<file path="src/rtl/fifo_pkg.sv">
`default_nettype none
// ============================================================================
//  Package   : fifo_pkg
//  Purpose   : Shared types and helpers for the async FIFO pointer controllers
//              (wptr_full_ctrl and its read-side sibling rptr_empty_ctrl).
//              Gray/binary conversions work on a fixed maximum width. Narrower
//              pointers are zero-extended into it and truncated on return.
//  Revision  : 1.0  initial release
// ============================================================================
package fifo_pkg;

    // Widest pointer the helpers handle (ADDR_W+1 must not exceed this)
    localparam int PTR_MAX_W      = 32;

    // Default geometry of the FIFO family
    localparam int ADDR_W_DEFAULT = 5;
    localparam int DEPTH          = 2 ** ADDR_W_DEFAULT;

    // Binary -> Gray. Zero-extended inputs stay zero-extended.
    function automatic logic [PTR_MAX_W-1:0] bin2gray(input logic [PTR_MAX_W-1:0] b);
        return b ^ (b >> 1);
    endfunction

    // Gray -> binary over the low 'width' bits; bits above 'width' return 0.
    // Each binary bit is the XOR of all Gray bits at and above it.
    function automatic logic [PTR_MAX_W-1:0] gray2bin(input logic [PTR_MAX_W-1:0] g,
                                                      input int                   width);
        logic [PTR_MAX_W-1:0] b;
        logic                 acc;
        b   = '0;
        acc = 1'b0;
        for (int i = PTR_MAX_W - 1; i >= 0; i--) begin
            if (i < width) begin
                acc  = acc ^ g[i];
                b[i] = acc;
            end
        end
        return b;
    endfunction

endpackage : fifo_pkg
`default_nettype wire

</file>
<file path="src/rtl/wptr_full_ctrl.sv">
`default_nettype none
// ============================================================================
//  Module    : wptr_full_ctrl
//  Purpose   : Write-domain pointer and flag controller for the async FIFO.
//              Keeps the binary/Gray write pointer and derives full,
//              almost_full, the fill level and a sticky overflow flag.
//              The read pointer comes in as an already synchronised Gray code.
//  Ports     : wclk, wrst            clock / synchronous active-high reset
//              wen                   write request
//              rptr_sync[ADDR_W:0]   synchronised Gray read pointer
//              ovf_clr               clears the sticky overflow flag
//              wr_accept             comb wen & ~full, RAM write enable
//              waddr[ADDR_W-1:0]     RAM write address
//              wbin/wptr[ADDR_W:0]   binary / Gray write pointer (registered)
//              full, almost_full     registered flags
//              wlevel[ADDR_W:0]      registered fill level 0..DEPTH
//              overflow              sticky write-while-full error
//  Revision  : 1.0  initial release
// ============================================================================
module wptr_full_ctrl
    import fifo_pkg::*;
#(
    parameter int ADDR_W    = 5,
    parameter int AF_MARGIN = 4
) (
    input  logic              wclk,
    input  logic              wrst,
    input  logic              wen,
    input  logic [ADDR_W:0]   rptr_sync,
    input  logic              ovf_clr,
    output logic              wr_accept,
    output logic [ADDR_W-1:0] waddr,
    output logic [ADDR_W:0]   wbin,
    output logic [ADDR_W:0]   wptr,
    output logic              full,
    output logic              almost_full,
    output logic [ADDR_W:0]   wlevel,
    output logic              overflow
);

    localparam int            PW        = ADDR_W + 1;
    localparam int            C_DEPTH   = 2 ** ADDR_W;
    localparam logic [PW-1:0] AF_THRESH = PW'(C_DEPTH - AF_MARGIN);

    logic [PW-1:0] wbin_nxt;
    logic [PW-1:0] wptr_nxt;
    logic [PW-1:0] rbin;
    logic [PW-1:0] lvl_nxt;
    logic [PW-1:0] full_cmp;

    assign wr_accept = wen & ~full;
    assign waddr     = wbin[ADDR_W-1:0];

    // Pointer wraps modulo 2**PW without any special case
    assign wbin_nxt  = wbin + PW'(wr_accept);
    assign wptr_nxt  = PW'(bin2gray(PTR_MAX_W'(wbin_nxt)));

    // Full when the next write pointer equals the read pointer with the two
    // Gray MSBs inverted, i.e. exactly DEPTH words ahead
    assign full_cmp  = {~rptr_sync[ADDR_W:ADDR_W-1], rptr_sync[ADDR_W-2:0]};

    // Level uses the lagging synchronised read pointer, so it over-reports
    assign rbin      = PW'(gray2bin(PTR_MAX_W'(rptr_sync), PW));
    assign lvl_nxt   = wbin_nxt - rbin;

    always_ff @(posedge wclk) begin
        if (wrst) begin
            wbin        <= '0;
            wptr        <= '0;
            wlevel      <= '0;
            full        <= 1'b0;
            almost_full <= 1'b0;
            overflow    <= 1'b0;
        end else begin
            wbin        <= wbin_nxt;
            wptr        <= wptr_nxt;
            wlevel      <= lvl_nxt;
            full        <= (wptr_nxt == full_cmp);
            almost_full <= (lvl_nxt >= AF_THRESH);
            // Set has priority over a same-edge clear
            overflow    <= (wen & full) | (overflow & ~ovf_clr);
        end
    end

endmodule : wptr_full_ctrl
`default_nettype wire
</file>
<file path="config.mk">
export PLATFORM = asap7
export DESIGN_NAME = wptr_full_ctrl
export DESIGN_NICKNAME = d
export VERILOG_FILES = /design/src/rtl/fifo_pkg.sv /design/src/rtl/wptr_full_ctrl.sv
export SDC_FILE = /design/constraint.sdc
export NUM_CORES = 1
export LEC_CHECK = 0
export BUFFER_PORTS_ARGS = -buffer_cell BUFx2_ASAP7_75t_R
export CAP_MARGIN = 20
export CORE_MARGIN = 1.5
export CORE_UTILIZATION = 59
export CORNER = BC
export DETAILED_ROUTE_END_ITERATION = 16
export GPL_ROUTABILITY_DRIVEN = 0
export PLACE_DENSITY = 0.95
export SETUP_SLACK_MARGIN = 50.0
export SLEW_MARGIN = 20
export SYNTH_ARGS = -nofsm -noshare
export SYNTH_HDL_FRONTEND = slang
export SYNTH_SLANG_ARGS = --single-unit
</file>
<file path="constraint.sdc">
# times in ps, capacitances in fF
create_clock -name wclk -period 760 [get_ports wclk]
set_input_delay 152 -clock wclk [delete_from_list [all_inputs] [get_ports wclk]]
set_output_delay 152 -clock wclk [all_outputs]
set_load 10 [all_outputs]
</file>
==> results of run 1 <==
==> power by group <==
group / total [mW] / switching (mW) / internal (mW)
Sequential: 0.0478 / 0.00196 / 0.0459
Combinational: 0.0620 / 0.0346 / 0.0273
Clock: 0.0208 / 0.0123 / 0.00854
Total: 0.131 / 0.0489 / 0.0818
==> synth_stat cells, types with 2 or more instances <==
cell type   n  area (um2)
MAJx2       2       0.262
OR4x1       6       0.612
OR3x1       5       0.437
OR2x2       3       0.262
XOR2x2      2       0.321
NAND2x1     5       0.437
OA21x2      4       0.408
XNOR2x1     6        1.05
AO21x1      2       0.175
BUFx6f      3       0.437
AO221x1     2       0.292
NOR2x1      7       0.612
INVx1      27        1.18
DFFHQNx1   20        5.83
AND3x1      8       0.700
AND2x2     15        1.31
XNOR2x2    22        3.53
OAI21x1     2       0.233
BUFx2       8       0.583
OA211x2     6       0.700
==> flip-flops by register name, summed over array words and instances, names as in the netlist <==
register     flops
wbin             6
wptr             5
wlevel           6
full             1
almost_full      1
overflow         1
==> metrics by stage <==
| step | power [mW] | instance area [um2] | setup WS, ps | hold slack (ps) |
|---|---|---|---|---|
| 2_1_floorplan | 0.105 | 21.5 | 315 | 57.8 |
| 3_3_place_gp | 0.111 | 24.1 | 300 | 55.3 |
| 3_5_place_dp | 0.112 | 24.1 | 294 | 57.0 |
| 4_1_cts | 0.131 | 24.5 | 338 | 57.6 |
| 5_1_grt | 0.134 | 24.5 | 331 | 59.1 |
| 6_report | 0.131 | 24.5 | 339 | 56.9 |
==> worst reg2reg max path: cells and delay by family (launching register included) <==
family / cells / stage delay (ps)
simple gates: 4 / 80
flops: 1 / 46
xor+xnor: 3 / 74
fa+ha+maj: 1 / 24
compound gates: 1 / 30
buf+inv: 1 / 18
==> per-layer routing <==
metal,vias up,routed length [um],share of wire [%]
M4,23,35,9.9
M2,689,125,35
M7,-,0,0
M6,0,0,0
M1,578,-,-
M5,0,21,5.9
M3,88,173,49
==> cell type report <==
cell class              count  area, um2
fillers                   172       9.54
inverters                  29       1.31
clock buffers               4      0.335
flip-flops and latches     20       5.83
multi-input cells         109       13.1
well taps                  42       1.22
repair buffers             36       2.62
==> layout by cell type, fill, tap and decap left out, drive strengths merged, types with 4 or more instances in the layout <==
cell    synthesis  final
BUF            13     40
INV            29     29
XNOR2          28     28
DFFHQN         20     20
AND2           16     16
AND3            8      8
NOR2            8      8
OA211           6      6
OR4             6      6
OR3             6      6
NAND2           6      6
OA21            4      4
OR2             4      4
==> kinds of logic (layout without fill, tap and decap cells) <==
group | count (synthesis) | after routing
AND/OR/NAND/NOR | 56 | 56
buffers and inverters | 42 | 69
XOR/XNOR | 30 | 30
AO/OA/AOI/OAI | 20 | 20
flip-flops | 20 | 20
adder cells (fa/ha/maj) | 3 | 3
==> worst min path at each step <==
stage	slack, ps	endpoint
global placement	55	overflow
finish	57	overflow
detailed placement	57	overflow
CTS	58	overflow
global route	59	overflow
floorplan	58	wbin[4]
==> flow_metrics.py, run 1 <==
metrics = {
    "grt": {
        "grt_usage_pct": 5.68,
        "busiest_layer": "M2",
        "grt_max_degree": 14,
        "grt_pass1_wl_um": 592,
        "grt_pass1_vias": 1366,
        "grt_use_m2_pct": 11.7,
        "grt.m4_usage_pct": 1.86,
        "grtUsagem3_pct": 11.7,
        "grt_overflow_total": 0,
    },
    "floorplanning": {
        "die_h_um": 9.04,
        "num_rows": 21,
        "die_area_um2": 81.6,
        "ios": 37,
        "initial_core_util_pct": 63.2,
        "core_um2": 34.0,
        "fp.dieW_um": 9.04,
    },
    "worst_setup_path": {
        "slowest_stage": "XNOR2x2",
        "critical_path_class": "primary input to flop",
        "cp-end-kind": "flop",
        "reg2reg_to": "almost_full",
        "cpPeakStageDelay_ps": 36,
        "critPathBufInv": 1,
        "startpoint_type": "primary input",
        "critPathMostFrequentCell": "XNOR2x2",
        "worstPathCellList": "BUFx2 > XNOR2x1 > XNOR2x2 > XNOR2x1 > XNOR2x2 > XNOR2x1 > NOR2x2 > FAx1 > XNOR2x2 > XNOR2x2 > XNOR2x2 > AND2x2 > AO33x2",
        "r2r_setup_slack_ps": 490,
        "crit_arrival_ps": 455,
        "path_max_fanout": 5,
        "path_delay_family": "XOR/XNOR gates",
        "r2r-start": "full",
        "reg2reg_depth": 10,
        "worstSetupStartpoint": "rptr_sync[4]",
        "crit_path_end": "almost_full",
        "critPathRequiredTime_ps": 794,
        "cp_num_cells": 13,
    },
    "power": {
        "peakVddDrop_v": 0.00138,
        "leakagePower_nw": 16.9,
        "powerDensity_nw_per_um2": 5340,
    },
    "clock_tree": {
        "cts_buffers": 3,
        "cts-root-buf": "BUFx2",
        "htreeDepth": 1,
        "post_cts_resized": 0,
        "cts.sinks": 20,
        "cts_hold_buf": 0,
        "path_clk_slew_ps": 25,
        "cts_tree": "done",
        "cts_setup_buffers": 0,
        "clk_latency_ps": 34,
        "max-clock-path-buffers": 2,
    },
    "worst_hold_path": {
        "hold_class": "flop to flop",
        "worstHoldStart": "overflow",
        "holdPathStages": 3,
    },
    "final_layout": {
        "finalNetCount": 210,
        "fin_cells": 240,
        "fin_util_pct": 71.9,
        "diodes": 0,
        "drive_gt1_share_pct": 51.5,
        "area_growth_pct": 13.8,
    },
    "drt": {
        "drtPass1Iterations": 2,
        "viasPerCell": 5.74,
        "drtIter0Drc": 54,
        "drc": 0,
        "wire_per_inst_um": 1.48,
        "ant_nets": 0,
        "via_count": 1378,
        "wl_um": 355,
    },
    "place": {
        "hpwl_um": 302,
        "dp.cells": 236,
        "port_buffers": 36,
    },
    "synthesis": {
        "synth_area_per_cell_um2": 0.126,
        "synth_async_sr_flop_share_pct": 0,
        "yosys.area_share.adder_pct": 2.17,
        "synth-compound-area-share_pct": 10.9,
        "ys_types": 36,
        "synth_comb_area_leader": "simple AND/OR/NAND/NOR gates",
        "yosysSeqAreaShare_pct": 27.1,
        "synth_area_um2": 21.5,
        "ys_dominant_reg_cell": "DFFHQNx1",
        "yosysWarnings": 1,
        "synth_fp_nets": 182,
        "netlist_instances": 171,
        "synth_simple_gate_area_share_pct": 25.2,
        "synth_xor_xnor_area_share_pct": 22.8,
        "ys_seq_elements": 20,
    },
    "timing": {
        "setup_viol_count_final": 0,
        "finalMaxSlewViolations": 0,
        "clock_skew_ps": 2.46,
        "fin_crit_ps": 421,
        "period_share_pct": 55.5,
        "hold_viol": 0,
        "relSlewSlack_pct": 79.6,
        "fin_tns_setup_ps": 0,
        "tightest_slew_ps": 65.2,
        "fmax_mhz": 2370,
        "rsz0062_at_grt": "no",
    },
    "run_status": {
        "status": "finished clean",
    },
    "flow_run": {
        "drv_cap": 0,
    },
}
Power figures use the tool's default switching activity.
==> run 2: changes to the inputs <==
- ABC_AREA: default -> 1
- CORE_UTILIZATION: 59 -> 56
- PLACE_DENSITY: 0.95 -> 0.91
- clock period: 760 -> 430 ps (I/O delays scaled with it)
==> flow_metrics.py, run 2 <==
metrics = {
    "drt": {
        "drtIter0Drc": 18,
        "m2_length_um": 150,
        "wl_m4_um": 23,
        "route.m3.wl_um": 178,
        "drtPass1Iterations": 2,
        "via_count": 1496,
        "wl_um": 372,
        "drc": 0,
        "ant_nets": 0,
        "wire_per_inst_um": 1.38,
        "viasPerCell": 5.54,
    },
    "final_layout": {
        "multi_input_area_um2": 14.9,
        "final_cell_mix": "BUFx2 (39), INVx1 (31), OAI21x1 (24)",
        "final-seq-area_um2": 5.83,
        "fin_area_um2": 26.6,
        "fin_util_pct": 66.5,
        "final_common_cell": "BUFx2",
        "fin_cells": 270,
        "finalNetCount": 236,
        "largestRegisters": "wbin (6), wlevel (6), wptr (5)",
        "diodes": 0,
        "drive_gt1_share_pct": 37.5,
        "area_growth_pct": 14.1,
        "fill_cells": 229,
    },
    "synthesis": {
        "yosys-top-cells-area": "DFFHQNx1 (25%), OAI21x1 (12%), AOI21x1 (9.0%), XOR2x2 (9.0%), NOR2x1 (8.6%)",
        "ys_dominant_reg_cell": "DFFHQNx1",
        "synth_common_cells": "INVx1 (31), OAI21x1 (24), NOR2x1 (23)",
        "synth_fp_nets": 207,
        "netlist_instances": 196,
        "post-synth-top-count-cell": "INVx1",
        "ys_seq_elements": 20,
        "synth_top_cell_by_area": "DFFHQNx1",
        "yosysTopAreaCellShare_pct": 25.1,
        "synth_async_sr_flop_share_pct": 0,
        "synth_area_per_cell_um2": 0.119,
        "yosysWarnings": 1,
        "synth_area_um2": 23.3,
        "yosysSeqAreaShare_pct": 25.1,
        "ys_types": 28,
    },
    "place": {
        "postPlaceCellArea_um2": 26.3,
        "post-place-ws_ps": 84.1,
        "port_buffers": 36,
        "hpwl_um": 347,
        "dp.cells": 266,
    },
    "timing": {
        "hold_viol": 0,
        "clock_skew_ps": 3.27,
        "setup_viol_count_final": 0,
        "fin_ws_ps": 126,
        "relSlewSlack_pct": 79.9,
        "fin_crit_ps": 304,
        "rsz0062_at_grt": "no",
        "whs_ps": 57.9,
        "finalMaxSlewViolations": 0,
        "tightest_slew_ps": 64.2,
        "period_share_pct": 70.6,
        "fin_tns_setup_ps": 0,
        "fmax_mhz": 3290,
    },
    "clock_tree": {
        "cts-root-buf": "BUFx2",
        "post_cts_resized": 0,
        "path_clk_slew_ps": 25,
        "cts.sinks": 20,
        "cts_tree": "done",
        "max-clock-path-buffers": 2,
        "cts_hold_buf": 0,
        "clk_latency_ps": 35,
        "cts_setup_buffers": 0,
        "cts_buffers": 3,
        "htreeDepth": 1,
    },
    "floorplanning": {
        "fp.dieW_um": 9.45,
        "initial_core_util_pct": 58.3,
        "ios": 37,
        "num_rows": 23,
        "core_um2": 39.9,
        "die_area_um2": 89.2,
        "die_h_um": 9.45,
    },
    "worst_setup_path": {
        "path_max_fanout": 6,
        "critPathMostFrequentCell": "OAI21x1",
        "crit_arrival_ps": 330,
        "cp-end-kind": "flop",
        "path_delay_family": "compound AO/OA/AOI/OAI gates",
        "critPathRequiredTime_ps": 456,
        "critical_path_class": "primary input to flop",
        "worstPathCellList": "BUFx2 > XOR2x2 > NOR2x1 > OAI21x1 > AOI21x1 > OAI21x1 > AOI21x1 > FAx1 > XNOR2x2 > NAND2x1 > AOI21x1 > OAI21x1 > OAI21x1",
        "critPathBufInv": 1,
        "slowest_stage": "XOR2x2",
        "startpoint_type": "primary input",
        "cpPeakStageDelay_ps": 38,
    },
    "power": {
        "p_clk_share_pct": 15.6,
        "peakVddDrop_v": 0.00242,
        "switching_share_pct": 42.6,
        "power_frac_comb_pct": 46.9,
        "seqPwrFrac_pct": 37.5,
        "powerDensity_nw_per_um2": 8080,
        "p_switching_mw": 0.0913,
        "internal_power_mw": 0.123,
        "power.total_mw": 0.215,
        "leakagePower_nw": 16.3,
    },
    "grt": {
        "grt_pass1_vias": 1541,
        "grt_usage_pct": 5.52,
        "grt_overflow_total": 0,
        "grt_max_degree": 14,
        "grt_pass1_wl_um": 642,
    },
    "worst_hold_path": {
        "hold_class": "flop to flop",
    },
    "flow_run": {
        "drv_cap": 0,
    },
    "run_status": {
        "status": "finished clean",
    },
}
## run 2: cell types whose count changed after synthesis, moves of 6 or more
cell / change
XOR2x2: +11
AND3x1: -7
OR4x1: -6
XNOR2x2: -20
NAND2x1: +8
AOI21x1: +17
NOR2x1: +16
OAI21x1: +22
## run 2: power by group through the flow
stage | clock (mW) | sequential [mW] | combinational (mW)
2_1_floorplan | 0 | 0.0827 | 0.0890
3_3_place_gp | 0 | 0.0833 | 0.100
3_5_place_dp | 0 | 0.0833 | 0.101
4_1_cts | 0.0339 | 0.0805 | 0.101
5_1_grt | 0.0364 | 0.0808 | 0.105
6_report | 0.0335 | 0.0805 | 0.101
## run 2: worst paths after layout
kind	startpoint	to	slack, ps	cells past startpoint
worst min-delay path	overflow	overflow	58	3
worst max-delay path	rptr_sync[4]	almost_full	126	13
worst max register to register	wbin[1]	almost_full	171	10
worst min register to register	overflow	overflow	58	3
## run 2: final cells by class
type,instances,area share [%]
clock buffers,3,0.824
clock inverters,1,0.275
inverters,35,5.99
multi-input cells,129,56.0
flip-flops and latches,20,22.0
well taps,46,5.05
repair buffers,36,9.88
## run 2: logic make-up after synthesis
logic type | share of synthesized area [%]
simple gates | 27.2
buf+inv | 11.0
xor+xnor | 11.1
flops | 25.1
fa+ha+maj | 1.44
compound gates | 24.2
## run 2: per-layer routing
metal  part of all wire, %  global-route usage (%)  vias up
M1                       -                       -      653
M2                      40                    11.7      758
M3                      48                    11.3       66
M4                     6.2                    1.06       19
M5                     5.4                    2.81        0
M6                       0                       0        0
M7                       0                       0        -
## run 2: tightest hold or removal path, stage by stage (launching register included)
cell	delay, ps
DFFHQNx1	37
INVx1	6
AO22x1	14
AND2x2	14
==> run 3: changes to the inputs <==
- clock period: 430 -> 317 ps (I/O delays scaled with it)
==> flow_metrics.py, run 3 (synthesis gave the netlist of run 2 again) <==
metrics = {
    "clock_tree": {
        "cts_buffers": 3,
        "cts_tree": "done",
        "cts-root-buf": "BUFx2",
        "htreeDepth": 1,
        "max-clock-path-buffers": 2,
        "clk_latency_ps": 35,
        "cts.sinks": 20,
        "path_clk_slew_ps": 28,
        "cts_hold_buf": 0,
    },
    "timing": {
        "period_share_pct": 82.1,
        "fin_crit_ps": 260,
        "rsz0062_at_grt": "no",
        "relSlewSlack_pct": 79.4,
        "fmax_mhz": 3840,
        "fin_ws_ps": 56.9,
        "whs_ps": 41.6,
        "fin_tns_setup_ps": 0,
        "hold_viol": 0,
        "finalMaxSlewViolations": 0,
        "clock_skew_ps": 4.09,
        "setup_viol_count_final": 0,
        "tightest_slew_ps": 65.8,
    },
    "drt": {
        "via_count": 1570,
        "drtIter0Drc": 22,
        "drc": 0,
        "viasPerCell": 5.57,
        "ant_nets": 0,
        "drtPass1Iterations": 2,
        "wl_um": 383,
        "wire_per_inst_um": 1.36,
    },
    "worst_setup_path": {
        "slowest_stage": "FAx1",
        "path_max_fanout": 5,
        "reg2reg_to": "almost_full",
        "worstPathCellList": "BUFx4f > XOR2x2 > NOR2x2 > OAI21x1 > AOI21x1 > OAI21x1 > AOI21x1 > FAx1 > XNOR2x2 > NAND2x1 > AOI21x1 > OAI21x1 > OAI21x1",
        "r2r_setup_slack_ps": 63,
        "r2r-start": "full",
        "critPathMostFrequentCell": "OAI21x1",
        "critPathRequiredTime_ps": 343,
        "startpoint_type": "primary input",
        "cp-end-kind": "flop",
        "reg2reg_depth": 11,
        "crit_arrival_ps": 286,
        "critical_path_class": "primary input to flop",
        "cpPeakStageDelay_ps": 34,
    },
    "place": {
        "post-place-ws_ps": 6.01,
        "dp.cells": 270,
        "hpwl_um": 338,
        "port_buffers": 36,
    },
    "final_layout": {
        "diodes": 0,
        "final_cell_mix": "BUFx2 (37), INVx1 (30), OAI21x1 (24)",
        "fin_cells": 282,
        "finalNetCount": 248,
        "fill_cells": 215,
        "drive_gt1_share_pct": 41.9,
        "fin_util_pct": 69.7,
        "final_common_cell": "BUFx2",
        "area_growth_pct": 19.5,
        "largestRegisters": "wbin (6), wlevel (6), wptr (5)",
    },
    "grt": {
        "grt_overflow_total": 0,
        "grt_usage_pct": 5.60,
        "grt_pass1_wl_um": 669,
        "grt_max_degree": 14,
        "grt_pass1_vias": 1569,
    },
    "worst_hold_path": {
        "min_to": "wlevel[4]",
        "hold_class": "primary input to flop",
        "holdPathStages": 2,
        "worstHoldStart": "wrst",
    },
    "floorplanning": {
        "die_area_um2": 89.2,
        "core_um2": 39.9,
        "initial_core_util_pct": 58.3,
        "die_h_um": 9.45,
        "ios": 37,
        "fp.dieW_um": 9.45,
        "num_rows": 23,
    },
    "power": {
        "peakVddDrop_v": 0.00267,
        "leakagePower_nw": 17.4,
        "powerDensity_nw_per_um2": 10800,
    },
    "run_status": {
        "status": "finished clean",
    },
    "flow_run": {
        "drv_cap": 0,
    },
}
run 3: changes by cell type in the layout (fill, tap and decap cells not counted):
cell    previous run  this run
BUFx2             39        37
BUFx3              0        13
BUFx4f             0         1
INVx1             31        30
INVx3              1         2
NOR2x1            23        21
NOR2x2             1         3
run 3: report_power, final:
group	total, mW	internal, mW	switching, mW
combinational	0.146	0.0533	0.0925
clock	0.0453	0.0147	0.0306
sequential	0.109	0.106	0.00310
run 3: critical path, delay by kind of cell:
kind                     cells  cell delay [ps]
AO/OA/AOI/OAI                7               91
buffers and inverters        1               12
adder cells (fa/ha/maj)      1               34
XOR/XNOR                     2               63
AND/OR/NAND/NOR              2               20
run 3: layout make-up:
class	count	area (um2)	share of cell area, %
flip-flops and latches	20	5.83	21.0
inverters	35	1.62	5.82
clock inverters	1	0.0729	0.262
repair buffers	48	3.73	13.4
clock buffers	3	0.219	0.787
well taps	46	1.34	4.82
multi-input cells	129	15.0	53.9
run 3: metrics by stage:
stage	total power, mW	area [um2]
6_report	0.300	27.8
3_3_place_gp	0.253	26.8
5_1_grt	0.311	27.8
3_5_place_dp	0.254	26.8
4_1_cts	0.298	27.3
2_1_floorplan	0.234	23.4
run 3: metal layers:
layer	wire length (um)	track usage, %	vias up
M1	-	-	677
M2	151	12.3	806
M3	182	11.3	70
M4	32	1.47	17
M5	17	2.05	0
M6	0	0	0
M7	0	0	-
run 3: what timing repair did:
item	CTS	global route
pin swaps	7	13
setup buffers	3	5
endpoints found under the hold margin	0	0
gates resized for setup	0	3
setup endpoints to repair	1	1
run 3: worst max path at each step:
stage                  endpoint  slack, ps  cells after the start    startpoint
detailed placement  almost_full          6                     13  rptr_sync[5]
global placement    almost_full         10                     13  rptr_sync[5]
floorplan           almost_full         32                     12  rptr_sync[4]
CTS                 almost_full         50                     14  rptr_sync[5]
finish              almost_full         57                     13  rptr_sync[5]
global route        almost_full         48                     13  rptr_sync[3]
